File: config.mk
export PLATFORM = ihp-sg13g2
export DESIGN_NAME = tx_fifo_deserializer
export DESIGN_NICKNAME = d
export VERILOG_FILES = /design/src/rtl/tx_fifo_deserializer.sv
export SDC_FILE = /design/constraint.sdc
export NUM_CORES = 1
export LEC_CHECK = 0
export BUFFER_PORTS_ARGS = -buffer_cell sg13g2_buf_2
export CAP_MARGIN = 20
export CORE_UTILIZATION = 35
export CTS_BUF_LIST = sg13g2_buf_4 sg13g2_buf_8 sg13g2_buf_16
export CTS_CLUSTER_DIAMETER = 100
export DETAILED_ROUTE_END_ITERATION = 6
export GPL_TIMING_DRIVEN = 0
export PLACE_DENSITY = 0.62
export RECOVER_POWER = 50
export SYNTH_ARGS = -nofsm -noshare
export SYNTH_HDL_FRONTEND = slang
export SYNTH_SLANG_ARGS = --single-unit
File: constraint.sdc
create_clock -name clock -period 1.2 [get_ports clock]
set_input_delay 0.24 -clock clock [delete_from_list [all_inputs] [get_ports clock]]
set_output_delay 0.24 -clock clock [all_outputs]
set_load 0.01 [all_outputs]
File: src/rtl/tx_fifo_deserializer.sv
// Tx byte FIFO reader: primes to a start level, then reassembles 6-byte
// big-endian frames into 24-bit I/Q samples, one per DUC request.
module tx_fifo_deserializer #(
    parameter int FIFO_AW     = 12,
    parameter int START_LEVEL = 1536
) (
    input  logic               clock,
    input  logic               reset,
    input  logic               run,
    input  logic [7:0]         rd_data,
    input  logic [FIFO_AW-1:0] rd_usedw,
    input  logic               sample_req,
    output logic               rd_req,
    output logic               fifo_clear,
    output logic [23:0]        I_out,
    output logic [23:0]        Q_out,
    output logic               sample_valid,
    output logic               underflow,
    output logic               req_overrun
);

    typedef enum logic [1:0] {
        CLEAR,
        WAIT,
        READY,
        READ
    } state_t;

    localparam logic [FIFO_AW-1:0] START = FIFO_AW'(START_LEVEL);
    localparam logic [FIFO_AW-1:0] FRAME = FIFO_AW'(6);

    state_t      state;
    state_t      state_n;
    logic        rd_req_n;
    logic [2:0]  req_cnt;
    logic [2:0]  req_cnt_n;
    logic        byte_vld;
    logic [2:0]  byte_cnt;
    logic [2:0]  byte_cnt_n;
    logic [39:0] shift;
    logic [39:0] shift_n;
    logic [47:0] frame;
    logic [23:0] i_n;
    logic [23:0] q_n;
    logic        valid_n;
    logic        uflow_n;
    logic        overrun_n;

    // Final byte joins the shift register on the same edge the sample is published
    assign frame      = {shift, rd_data};
    assign fifo_clear = (state == CLEAR);

    always_comb begin
        state_n    = state;
        rd_req_n   = 1'b0;
        req_cnt_n  = req_cnt;
        byte_cnt_n = byte_cnt;
        shift_n    = shift;
        i_n        = I_out;
        q_n        = Q_out;
        valid_n    = 1'b0;
        uflow_n    = 1'b0;
        overrun_n  = req_overrun;

        if (byte_vld) begin
            shift_n    = {shift[31:0], rd_data};
            byte_cnt_n = byte_cnt + 3'd1;
        end

        unique case (state)
            CLEAR: begin
                state_n = WAIT;
                i_n     = '0;
                q_n     = '0;
            end
            WAIT: begin
                if (sample_req) begin
                    i_n     = '0;
                    q_n     = '0;
                    valid_n = 1'b1;
                end
                if (run && rd_usedw >= START) begin
                    state_n = READY;
                end
            end
            READY: begin
                if (sample_req) begin
                    if (rd_usedw >= FRAME) begin
                        state_n    = READ;
                        rd_req_n   = 1'b1;
                        req_cnt_n  = 3'd0;
                        byte_cnt_n = 3'd0;
                    end else begin
                        state_n = WAIT;
                        i_n     = '0;
                        q_n     = '0;
                        valid_n = 1'b1;
                        uflow_n = 1'b1;
                    end
                end else if (!run) begin
                    state_n = CLEAR;
                    i_n     = '0;
                    q_n     = '0;
                end
            end
            READ: begin
                if (sample_req) begin
                    overrun_n = 1'b1;
                end
                if (rd_req && req_cnt != 3'd5) begin
                    rd_req_n  = 1'b1;
                    req_cnt_n = req_cnt + 3'd1;
                end
                if (byte_vld && byte_cnt == 3'd5) begin
                    i_n     = frame[47:24];
                    q_n     = frame[23:0];
                    valid_n = 1'b1;
                    state_n = run ? READY : CLEAR;
                end
            end
            default: begin
                state_n = CLEAR;
            end
        endcase
    end

    always_ff @(posedge clock) begin
        if (reset) begin
            state        <= CLEAR;
            rd_req       <= 1'b0;
            req_cnt      <= '0;
            byte_vld     <= 1'b0;
            byte_cnt     <= '0;
            shift        <= '0;
            I_out        <= '0;
            Q_out        <= '0;
            sample_valid <= 1'b0;
            underflow    <= 1'b0;
            req_overrun  <= 1'b0;
        end else begin
            state        <= state_n;
            rd_req       <= rd_req_n;
            req_cnt      <= req_cnt_n;
            byte_vld     <= rd_req;
            byte_cnt     <= byte_cnt_n;
            shift        <= shift_n;
            I_out        <= i_n;
            Q_out        <= q_n;
            sample_valid <= valid_n;
            underflow    <= uflow_n;
            req_overrun  <= overrun_n;
        end
    end

endmodule
Word level (Yosys, flattened, before mapping)
Index checks and enable logic that the tools add are counted.
{"block": "op_classes", "div_mod_pow": 0, "n_mux": 32, "reduce_logical": 10, "bitwise": 1, "n_lt_le_gt_ge": 2, "mul": 0, "n_eq_ne": 13, "n_addsub": 2, "n_shift": 0}
{"op": "24-bit one-hot mux with 4 select lines", "n": 2}
{"op": "24-bit 2-to-1 mux", "n": 6}
{"op": "3-bit 2-to-1 mux", "n": 7}
{"op": "12-bit by 11-bit >= comparator with 1-bit output, second input constant", "n": 1}
{"op": "12-bit by 3-bit >= comparator with 1-bit output, second input constant", "n": 1}
{"op": "2-bit 2-to-1 mux", "n": 6}
{"op": "2-bit inequality test, second input constant", "n": 6}
{"op": "3-bit inequality test, second input constant", "n": 3}
{"op": "2-bit one-hot mux with 4 select lines", "n": 1}
{"op": "4-bit AND reduction", "n": 2}
{"op": "1-bit 2-to-1 mux", "n": 7}
{"op": "3-bit by 1-bit adder with 3-bit output, second input constant", "n": 2}
{"op": "3-bit one-hot mux with 2 select lines", "n": 1}
{"op": "2-bit == test, second input constant", "n": 2}
{"op": "3-bit == test, second input constant", "n": 1}
{"op": "1-bit logical AND", "n": 3}
{"op": "1-bit one-hot mux with 3 select lines", "n": 1}
{"op": "3-bit AND reduction", "n": 1}
{"op": "2-bit by 1-bit == test with 1-bit output, second input constant", "n": 1}
{"op": "2-bit zero test", "n": 1}
{"op": "1-bit one-hot mux with 2 select lines", "n": 1}
{"op": "2-bit AND reduction", "n": 1}
{"op": "2-bit nonzero test", "n": 1}
{"op": "2-bit OR reduction", "n": 1}
{"op": "1-bit NOT", "n": 1}
{"block": "word_totals", "inputBits": 24, "n_memories": 0, "wordCells": 71, "rom_bits": 0, "regBits": 101, "mem_bits_rw": 0, "output_inout_bits": 53, "latchBits": 0}

Longest topological paths before layout
Gate-level depths: netlist of the first run.
{"block": "depth", "ltp_word": 5, "mapped_depth": 8, "depth_no_buf": 5}

Worst setup path before layout of the first run
No wires, ideal clock.
{"block": "synth_timing", "path_type": "input -> register", "from": "in rd_usedw[3]", "to": "reg I_out[0]", "required_ps": 1079, "stages": 7, "setup_slack_ps": -67, "arrival_time_ps": 1145, "path_buffers": 3, "setup_time_ps": 121, "cell_sequence": "nor4_2 > nand4_1 > a221oi_1 > buf_8 > buf_16 > buf_16 > o21ai_1"}
{"block": "synth_between", "elab_chain_len": 3}
{"element": "start: declaration", "line_no": "11", "text": "input logic [FIFO_AW-1:0] rd_usedw,"}
{"element": "12-bit by 3-bit >= comparator with 1-bit output", "line_no": "88", "text": "if (rd_usedw >= FRAME) begin"}
{"element": "3-bit inequality test (no source line)"}
{"element": "4-bit AND reduction (no source line)"}
{"element": "end signal: assignment", "line_no": "147", "text": "I_out <= i_n;"}
{"element": "end: declaration", "line_no": "15", "text": "output logic [23:0] I_out,"}
No other way between the ends.
A chain may end at the register's enable or synchronous reset.

Final worst setup path of the first run
{"block": "layout_timing", "from": "reg state[1]", "to": "reg I_out[13]"}
{"block": "layout_between", "elab_chain_len": 3, "word_cells_on_any_way": 10, "cone_classes": "eq/ne (7); mux (1); reduce/logical (2)"}
{"element": "start: declaration", "line_no": "32", "text": "state_t state;"}
{"element": "start signal: assignment", "line_no": "141", "text": "state <= state_n;"}
{"element": "2-bit == test or 2-bit by 1-bit == test with 1-bit output (tied branches)", "line_no": "70", "text": "unique case (state)"}
{"element": "3-bit inequality test (no source line) or 2-bit inequality test (tied branches)"}
{"element": "4-bit AND reduction (no source line)"}
Several ways; a longest one is shown, not always the timed one.

==> reports/metrics.csv, run 1 <==
stage,metric,value,unit
setup_path,start_kind,flip-flop,
place,dp_hpwl,13800,µm
yosys,synth_area,8370,µm²
setup_path,rr_startpoint,state[1]$_SDFFE_PP0P_,
yosys,synth-seq-area-share,59.1,%
floorplan,rows,40,
final_layout,nets,735,
setup_path,crit_required,1.38,ns
setup_path,cpPeakStageDelay,0.24,ns
clock_network,clk_pin_slew,0.03,ns
clock_network,cts_root_buf,buf_8,
setup_path,critPathArrivalTime,1.50,ns
clock_network,numCtsBuffers,17,
status,status,"complete, but fails checks",
sta,maxSlewHeadroom,89.4,%
setup_path,cp_slowest_cell,a221oi_1,
floorplan,die_w,190,µm
setup_path,cp-end-kind,flip-flop,
yosys,synth_top_cells_by_count,"dfrbpq_1, nand2_1, o21ai_1",
clock_network,hold_buffers,0,
yosys,ys_seq_elements,101,
final_layout,instances_no_fill,720,
yosys,synth_top_area_share,59.1,%
drt,first_iter_violations,153,
sta,drv_fanout,1,
place,post-place-cells,679,
hold_path,hp-start,rd_data[5],
global_routing,grt.total_usage,6.65,%
drt,wire_per_inst,23.9,µm
floorplan,ios,77,
global_routing,grt_pass1_wl,26700,µm
power_and_ir_drop,vdd_drop_max,0.00894,V
setup_path,path_max_fanout,8,
yosys,ys_warn_count,1,
setup_path,ff2ff_path_depth,9,
hold_path,hold_end,Q_out[5]$_SDFFE_PP0P_,
final_layout,drive_gt1_share,18.3,%
sta,hold_violations,0,
yosys,yosysMostFrequentCell,dfrbpq_1,
floorplan,core_area,23300,µm²
drt,ant_nets,0,
drt,wirelength,17200,µm
place,gp_congestion,0.567,
yosys,synth.distinct_cells,24,
floorplan,tap-cell-count,0,
global_routing,grt-ovfl-total,0,
clock_network,clk_latency,0.30,ns
clock_network,clock-sinks,101,
yosys,avgSynthCellArea,17.8,µm²
drt,vias,3771,
run,maxCapViolCount,0,
global_routing,grt_max_degree,17,
floorplan,die_area,36000,µm²
floorplan,start_util,35.9,%
sta,max_freq,754,MHz
yosys,synth_top_area_cell,dfrbpq_1,
sta,setup_ws,-0.126,ns
setup_path,crit_path_frequent_cell,buf_16,
final_layout,post-route-util,49.1,%
final_layout,final_cell_area,11400,µm²
hold_path,hp-class,in -> reg,
power_and_ir_drop,power,8020,µW
clock_network,h-tree-depth,4,
setup_path,ff2ff_setup_slack,-0.13,ns
drt,drc_errors,0,
final_layout,antennaDiodeCount,0,
sta,finalSetupViolCount,48,
setup_path,crit_chain,"buf_8, mux2_1, a221oi_1, buf_8, buf_16, buf_16, buf_16, buf_16, o21ai_1",
yosys,yosys-top-cells-area,"dfrbpq_1, nand2_1, o21ai_1",
sta,rsz0062_at_grt,true,
floorplan,die_h,190,µm
power_and_ir_drop,leakagePower,0.813,µW
yosys,synthCells,469,
global_routing,antenna_found_initial,0,
clock_network,cts_tree,built,
sta,maxSlewViolCount,0,
final_layout,areaGrowthSynthToFinish,36.8,%
sta,fin_crit,1.33,ns
hold_path,hold_depth,3,
drt,drtPass1Iterations,4,
place,io_buffers,74,
sta,period_share,111,%
clock_network,clockBufferDepth,2,
sta,worst_pin_slew,0.266,ns
setup_path,reg2reg_to,I_out[13]$_SDFFE_PP0P_,
sta,hold_ws,0.117,ns
power_and_ir_drop,powerDensity,701,nW/µm²
place,placedInstanceArea,10000,µm²
sta,clock_skew,0.00789,ns
drt,vias_per_cell,5.24,
global_routing,grt_pass1_vias,3924,
status,violations,"fanout limit, setup timing",
setup_path,crit_type,reg -> reg,
yosys,ys.flop_type,dfrbpq_1,
## per-stage QoR
stage | worst slack (ns) | TNS, ns
after floorplan | -0.0589 | -2.78
after global placement | -0.357 | -16.05
after detailed placement | -1.05 | -44.43
after CTS | -0.185 | -7.27
after global routing | -0.198 | -7.78
final | -0.126 | -4.91
## flip-flops by register name (all words and copies together) (netlist names)
name and flops:
sample_valid 1, I_out 24, req_cnt 3, req_overrun 1, state 2, byte_vld 1, underflow 1, byte_cnt 3
Q_out 24, shift 40, rd_req 1
## report_power, final
part,internal (µW),switching (µW)
logic,235,199
registers,4560,2.25
clock network,2020,999
total,6820,1200
## cells in the final DEF, fill, tap and decap left out
| master | instances |
|---|---|
| tiehi | 101 |
| dfrbpq_1 | 98 |
| nand2_1 | 92 |
| buf_2 | 75 |
| buf_1 | 54 |
| o21ai_1 | 52 |
| nand3_1 | 50 |
| a21oi_1 | 48 |
| nand2b_1 | 40 |
| buf_16 | 30 |
| buf_8 | 15 |
| inv_1 | 15 |
| nor3_1 | 10 |
| nor2_1 | 8 |
| nor2b_1 | 6 |
| and2_1 | 5 |
| buf_4 | 4 |
| dfrbpq_2 | 3 |
| nand3b_1 | 2 |
| xnor2_1 | 2 |
| nor4_2 | 1 |
| nand4_1 | 1 |
| mux2_1 | 1 |
| and2_2 | 1 |
| nand2_2 | 1 |
| a21oi_2 | 1 |
| a221oi_1 | 1 |
| nor2_2 | 1 |
| a21o_1 | 1 |
| xor2_1 | 1 |
## worst max path at each step
stage	startpoint	to	cells past startpoint
floorplan	rd_usedw[5]	Q_out[10]$_SDFFE_PP0P_	7
global placement	rd_usedw[10]	Q_out[20]$_SDFFE_PP0P_	8
detailed placement	rd_usedw[7]	I_out[13]$_SDFFE_PP0P_	10
CTS	state[0]$_SDFFE_PP0P_	Q_out[8]$_SDFFE_PP0P_	11
global route	state[0]$_SDFFE_PP0P_	Q_out[15]$_SDFFE_PP0P_	10
finish	state[1]$_SDFFE_PP0P_	I_out[13]$_SDFFE_PP0P_	9
## kinds of logic (layout without fill, tap and decap cells)
family                    count (synthesis)  in the layout  synth area share [%]
AOI/OAI and AO/OA                       103            103                  11.3
buffers and inverters                    42            193                  7.07
DFF                                     101            101                  59.1
muxes                                     1              1                 0.217
xor gates and xnor gates                  3              3                 0.520
other                                     1            101                0.0867
and+or+nand+nor                         218            218                  21.7
## critical path, delay by kind of cell, from the launching register on
kind	cells	cell delay, ns
compound gates	2	0.30
mux	1	0.16
flops	1	0.19
buf+inv	6	0.55
## per-layer routing
metal	share of wire, %	vias up	track usage [%]	wire length, µm
Metal1	-	2059	-	-
Metal2	54	1679	16.4	9360
Metal3	45	33	10.8	7740
Metal4	0.79	0	0	136
Metal5	0	-	0	0
## final cells by class
class,count,area (µm²)
buffer,33,497
clock buffer,17,749
clock inverter,11,59.9
fill,1346,11800
inverter,4,21.8
multi-input combinational,325,2830
sequential,101,4950
tie,101,733
timing repair buffer,128,1600
## what timing repair did
| action | 4_1_cts | 5_1_grt |
|---|---|---|
| pin swaps | 17 | 10 |
| hold endpoints to repair | 0 | 0 |
| cloned | 0 | 0 |
| setup buffers | 10 | 10 |
| gates resized for setup | 63 | 9 |
| setup endpoints to repair | 48 | 51 |
Note: power is estimated with default switching activity, not from simulation.
==> run 2: changes to the inputs <==
==> constraint.sdc (replaced) <==
create_clock -name clock -period 1.2 [get_ports clock]
set_input_delay 0.18 -clock clock [delete_from_list [all_inputs] [get_ports clock]]
set_output_delay 0.18 -clock clock [all_outputs]
set_load 0.01 [all_outputs]
==> run 2 against run 1 <==
The run still ends with fanout limit, setup timing unresolved. Worst setup slack got worse by 0.048 ns. Via count decreased by 0.95%. Hold slack worse by 0.057 ns. Final cell count shrank 0.28%. Clock-buffer cell count unchanged. Combinational power grew 11%. Register-to-register slack got worse by 0.05 ns. Clock power is essentially flat. Sequential share of layout area shrank 0.24 points. Critical endpoint is now Q_out[22]$_SDFFE_PP0P_. Largest power group unchanged.
==> reports/metrics.csv, run 2 (synthesized netlist as in run 1, its figures left out) <==
stage,metric,value,unit,change
status,status,"complete, but fails checks",,
status,violations,"fanout limit, setup timing",,
sta,rsz0062_at_grt,true,,
run,maxCapViolCount,0,,unchanged
drt,drtPass1Iterations,4,,unchanged
global_routing,grt-ovfl-total,0,,unchanged
power_and_ir_drop,swShare,15.1,%,+0.10 points
power_and_ir_drop,vdd_drop_max,0.00702,V,-22%
final_layout,final_cell_area,11500,µm²,+0.52%
power_and_ir_drop,clockPowerShare,37.5,%,-0.2 points
final_layout,top_regs,"shift x40, I_out x24, Q_out x24",,
clock_network,cts_tree,built,,
final_layout,antennaDiodeCount,0,,unchanged
drt,drc_errors,0,,unchanged
final_layout,top_register,shift,,
sta,finalSetupViolCount,48,,unchanged
place,pre_cts_ws,-0.964,ns,+0.0834 ns
clock_network,h-tree-depth,4,,unchanged
sta,setup_ws,-0.174,ns,-0.0479 ns
final_layout,nFillCells,1377,,+2.3%
hold_path,hp-class,in -> reg,,
setup_path,start_kind,flip-flop,,
global_routing,antenna_found_initial,0,,unchanged
drt,ant_nets,0,,unchanged
drt,wire_per_inst,24.2,µm,+1.1%
final_layout,final_common_cell,tiehi,,
place,io_buffers,74,,unchanged
sta,period_share,115,%,+4.0 points
clock_network,hold_buffers,0,,unchanged
sta,maxSlewViolCount,0,,unchanged
clock_network,clockBufferDepth,2,,unchanged
final_layout,largest_reg_flops,40,,unchanged
floorplan,core_area,23300,µm²,unchanged
floorplan,die_h,190,µm,unchanged
sta,clock_skew,0.0143,ns,+0.00643 ns
sta,drv_fanout,1,,unchanged
power_and_ir_drop,intPower,6860,µW,+0.53%
clock_network,clk_pin_slew,0.03,ns,about the same
place,gp_congestion,0.575,,+1.4%
power_and_ir_drop,switchingPower,1220,µW,+1.3%
global_routing,grt_pass1_wl,27500,µm,+2.9%
setup_path,crit_required,1.36,ns,-0.02 ns
power_and_ir_drop,leakagePower,0.802,µW,-1.4%
final_layout,drive_gt1_share,12.7,%,-5.7 points
place,dp_hpwl,13700,µm,-0.90%
floorplan,die_w,190,µm,unchanged
sta,hold_violations,0,,unchanged
sta,fin_crit,1.37,ns,+0.0479 ns
drt,wirelength,17400,µm,+0.83%
power_and_ir_drop,powerDensity,702,nW/µm²,+0.13%
drt,vias_per_cell,5.20,,-0.68%
global_routing,grt.total_usage,6.77,%,+0.12 points
floorplan,die_area,36000,µm²,unchanged
setup_path,crit_type,reg -> reg,,
drt,first_iter_violations,160,,+4.6%
power_and_ir_drop,power_frac_seq,56.5,%,-0.4 points
setup_path,path_max_fanout,8,,unchanged
setup_path,cp-end-kind,flip-flop,,
sta,worst_pin_slew,0.277,ns,+0.0118 ns
drt,vias,3735,,-0.95%
clock_network,numCtsBuffers,17,,unchanged
sta,max_freq,728,MHz,-3.5%
final_layout,areaGrowthSynthToFinish,37.5,%,
power_and_ir_drop,p_comb_share,6.0,%,+0.6 points
final_layout,mostFrequentLayoutCells,"tiehi, dfrbpq_1, nand2_1, buf_1, o21ai_1",,
floorplan,tap-cell-count,0,,unchanged
clock_network,cts_root_buf,buf_8,,
clock_network,clk_latency,0.30,ns,about the same
floorplan,start_util,35.9,%,unchanged
global_routing,grt_max_degree,17,,unchanged
setup_path,critPathArrivalTime,1.54,ns,+0.04 ns
floorplan,rows,40,,unchanged
final_layout,nets,733,,-0.27%
global_routing,grt_pass1_vias,4059,,+3.4%
place,placedInstanceArea,10000,µm²,unchanged
clock_network,clock-sinks,101,,unchanged
floorplan,ios,77,,unchanged
sta,maxSlewHeadroom,88.9,%,-0.47 points
## run 2: stage by stage
| stage | hold slack [ns] | std cells | util, % | TNS (ns) | power [µW] |
|---|---|---|---|---|---|
| after detailed placement | 0.284 | 679 | 43.0 | -40.22 | 4910 |
| after CTS | 0.0261 | 713 | 49.0 | -6.36 | 8080 |
| after floorplan | 0.267 | 569 | - | -0.211 | 4800 |
| after global placement | 0.276 | 643 | 41.9 | -13.16 | 4880 |
| after global routing | 0.0413 | 718 | 49.4 | -11.59 | 8290 |
| final | 0.0600 | 718 | 49.4 | -6.80 | 8080 |
## run 2: area by class of cell
| class | count | area (µm²) | share of cell area [%] |
|---|---|---|---|
| tie cells | 101 | 733 | 6.37 |
| clock inverters | 11 | 59.9 | 0.520 |
| multi-input cells | 325 | 2830 | 24.6 |
| flip-flops and latches | 101 | 4950 | 43.0 |
| repair buffers | 125 | 1610 | 14.0 |
| inverters | 4 | 21.8 | 0.189 |
| plain buffers | 34 | 552 | 4.79 |
| clock buffers | 17 | 749 | 6.51 |
## run 2: path summary, 6_finish.rpt
| path | start | to | slack (ns) | cells after the start |
|---|---|---|---|---|
| max | state[0]$_SDFFE_PP0P_ | Q_out[22]$_SDFFE_PP0P_ | -0.17 | 11 |
| min | rd_data[7] | Q_out[7]$_SDFFE_PP0P_ | 0.06 | 3 |
| max reg2reg | state[0]$_SDFFE_PP0P_ | Q_out[22]$_SDFFE_PP0P_ | -0.17 | 11 |
| min reg2reg | req_overrun$_SDFFE_PP0P_ | req_overrun$_SDFFE_PP0P_ | 0.29 | 2 |
## run 2: worst max-delay path, stage by stage, from the launching register on
cell	delay [ns]
dfrbpq_1	0.18
buf_2	0.09
buf_8	0.07
nor2b_1	0.03
mux2_1	0.11
a221oi_1	0.23
buf_8	0.16
buf_16	0.08
buf_16	0.07
buf_16	0.07
nand3_1	0.08
o21ai_1	0.06
## run 2: layer usage
metal | global-route usage [%] | vias to the layer above | routed length, µm | part of all wire, %
Metal1 | - | 2046 | - | -
Metal2 | 16.8 | 1640 | 9460 | 54
Metal4 | 0 | 0 | 196 | 1.1
Metal5 | 0 | - | 0 | 0
Metal3 | 10.9 | 49 | 7730 | 44
## run 2: power groups by stage
stage / registers, µW / clock network [µW] / logic [µW]
2_1_floorplan: 4610 / 0 / 198
3_3_place_gp: 4610 / 0 / 271
3_5_place_dp: 4610 / 0 / 303
4_1_cts: 4560 / 3090 / 436
5_1_grt: 4560 / 3220 / 513
6_report: 4560 / 3030 / 481
## run 2: what timing repair did
action,4_1_cts,5_1_grt
setup buffers,10,7
pin swaps,36,7
setup endpoints to repair,48,49
gates resized for setup,69,8
==> run 3: changes to the inputs <==
MAX_ROUTING_LAYER = Metal4   (was default)
==> run 3 against run 2 <==
Power fell by 0.17%. Register-to-register slack barely moved. Non-clock buffer count decreased by 1. Largest cell class unchanged. Combinational power shrank 2%. Sequential share of layout area grew 0.16 points. Final cell count shrank 0.14%. Via count increased by 2.0%. Critical path depth unchanged. Largest power group unchanged. Clock skew shrank 0.0089 ns. Sequential power barely moved. The run still ends with fanout limit, setup timing unresolved. Clock-buffer cell count stayed put.
==> reports/metrics.csv, run 3 (synthesized netlist as in run 1, its figures left out) <==
stage,metric,value,unit,change
status,status,"complete, but fails checks",,
status,violations,"fanout limit, setup timing",,
power_and_ir_drop,powerDensity,703,nW/µm²,+0.21%
final_layout,nFillCells,1382,,+0.36%
final_layout,final_cell_area,11500,µm²,-0.38%
sta,max_freq,735,MHz,+1.0%
clock_network,cts_tree,built,,
sta,worst_pin_slew,0.277,ns,-0.000136 ns
sta,finalSetupViolCount,48,,unchanged
floorplan,ios,77,,unchanged
setup_path,crit_type,reg -> reg,,
setup_path,critPathArrivalTime,1.52,ns,-0.02 ns
sta,maxSlewViolCount,0,,unchanged
final_layout,final_common_cell,tiehi,,
power_and_ir_drop,leakagePower,0.803,µW,+0.19%
sta,drv_fanout,1,,unchanged
drt,first_iter_violations,185,,+16%
floorplan,die_area,36000,µm²,unchanged
sta,setup_ws,-0.160,ns,+0.0140 ns
sta,clock_skew,0.00539,ns,-0.00894 ns
drt,metal3_wirelength,7750,µm,+0.38%
final_layout,antennaDiodeCount,0,,unchanged
final_layout,drive_gt1_share,12.7,%,+0.018 points
final_layout,mostFrequentLayoutCells,"tiehi, dfrbpq_1, nand2_1",,
final_layout,final-seq-area,4950,µm²,unchanged
floorplan,start_util,35.9,%,unchanged
sta,hold_ws,0.0597,ns,-0.000320 ns
drt,routedLengthmetal2,9440,µm,-0.30%
sta,tns,-5.38,ns,+1.41 ns
clock_network,clockBufferDepth,2,,unchanged
drt,drtPass1Iterations,4,,unchanged
global_routing,grt_max_degree,17,,unchanged
clock_network,h-tree-depth,4,,unchanged
floorplan,tap-cell-count,0,,unchanged
place,dp_hpwl,13700,µm,unchanged
clock_network,clock-sinks,101,,unchanged
drt,wl_metal4,296,µm,+51%
clock_network,numCtsBuffers,17,,unchanged
drt,ant_nets,0,,unchanged
setup_path,critical_path.top_delay_family,buffers and inverters,,
clock_network,clk_latency,0.30,ns,about the same
drt,vias_per_cell,5.32,,+2.2%
place,gp_congestion,0.721,,+25%
sta,hold_violations,0,,unchanged
power_and_ir_drop,vdd_drop_max,0.0110,V,+57%
drt,vias,3811,,+2.0%
hold_path,hp-class,in -> reg,,
setup_path,cp_slowest_cell,a221oi_1,,
floorplan,die_h,190,µm,unchanged
floorplan,die_w,190,µm,unchanged
sta,period_share,113,%,-1.2 points
final_layout,areaGrowthSynthToFinish,37.0,%,
setup_path,cpPeakStageDelay,0.21,ns,-0.02 ns
global_routing,antenna_found_initial,0,,unchanged
final_layout,multi_input_area,2830,µm²,unchanged
drt,wire_per_inst,24.4,µm,+0.73%
clock_network,clk_pin_slew,0.03,ns,about the same
global_routing,grt-ovfl-total,0,,unchanged
floorplan,rows,40,,unchanged
final_layout,nets,732,,-0.14%
final_layout,largest_reg_flops,40,,unchanged
drt,drc_errors,0,,unchanged
place,io_buffers,74,,unchanged
global_routing,grt_pass1_vias,4072,,+0.32%
final_layout,top_register,shift,,
floorplan,core_area,23300,µm²,unchanged
setup_path,crit_required,1.36,ns,about the same
sta,rsz0062_at_grt,true,,
setup_path,start_kind,flip-flop,,
global_routing,grt.total_usage,9.38,%,+2.6 points
run,maxCapViolCount,0,,unchanged
setup_path,path_max_fanout,8,,unchanged
setup_path,cp-end-kind,flip-flop,,
sta,maxSlewHeadroom,88.9,%,about the same
clock_network,cts_root_buf,buf_8,,
setup_path,crit_path_frequent_cell,buf_16,,
clock_network,hold_buffers,0,,unchanged
setup_path,cp_num_buf_inv,6,,unchanged
sta,fin_crit,1.36,ns,-0.0140 ns
place,placedInstanceArea,10000,µm²,unchanged
drt,wirelength,17500,µm,+0.59%
final_layout,top_regs,"shift x40, I_out x24, Q_out x24",,
global_routing,grt_pass1_wl,27600,µm,+0.23%
setup_path,crit_chain,"buf_2, buf_8, nor2b_1, mux2_1, a221oi_1, buf_8, buf_16, buf_16, buf_16, nand3_1, o21ai_1",,
==> run 3: layer usage <==
layer	GRT usage (%)	part of all wire, %	vias up
Metal5	-	0	-
Metal4	0	1.7	0
Metal3	10.9	44	56
Metal2	16.7	54	1713
Metal1	-	-	2042
==> run 3: layout make-up <==
cell class	instances	area share, %
sequential	101	43.2
multi-input combinational	325	24.7
timing repair buffer	124	13.6
clock buffer	17	6.54
tie	101	6.39
buffer	34	4.81
clock inverter	11	0.522
inverter	4	0.190
==> run 3: through the flow <==
step | cells | utilization [%] | power, µW | setup WS (ns)
after floorplan | 569 | - | 4800 | -0.00528
after global placement | 643 | 41.9 | 4880 | -0.294
after detailed placement | 679 | 43.0 | 4910 | -0.964
after CTS | 713 | 49.0 | 8080 | -0.163
after global routing | 717 | 49.2 | 8280 | -0.257
final | 717 | 49.2 | 8060 | -0.160
==> run 3: final timing paths <==
path | to | slack (ns) | cells after the start | startpoint
hold / removal | Q_out[7]$_SDFFE_PP0P_ | 0.06 | 3 | rd_data[7]
hold reg to reg | req_overrun$_SDFFE_PP0P_ | 0.29 | 2 | req_overrun$_SDFFE_PP0P_
setup / recovery | Q_out[22]$_SDFFE_PP0P_ | -0.16 | 11 | state[0]$_SDFFE_PP0P_
setup reg to reg | Q_out[22]$_SDFFE_PP0P_ | -0.16 | 11 | state[0]$_SDFFE_PP0P_
==> run 3: power by group <==
part | total [µW] | internal [µW] | switching [µW]
Combinational | 470 | 264 | 206
Sequential | 4560 | 4560 | 1.88
Clock | 3030 | 2020 | 1000
Total | 8060 | 6850 | 1210
==> run 3: repair_timing <==
| item | 4_1_cts | 5_1_grt |
|---|---|---|
| hold endpoints to repair | 0 | 0 |
| setup buffers | 10 | 6 |
| resized for setup | 69 | 7 |
| endpoints found under the setup margin | 48 | 49 |
| pin swaps | 36 | 5 |
==> run 3: worst register-to-register path, stage by stage, from the launching register on <==
cell and delay (ns):
dfrbpq_1 0.18, buf_2 0.09, buf_8 0.07, nor2b_1 0.03, mux2_1 0.11, a221oi_1 0.21
buf_8 0.15, buf_16 0.08, buf_16 0.07, buf_16 0.07, nand3_1 0.09, o21ai_1 0.07
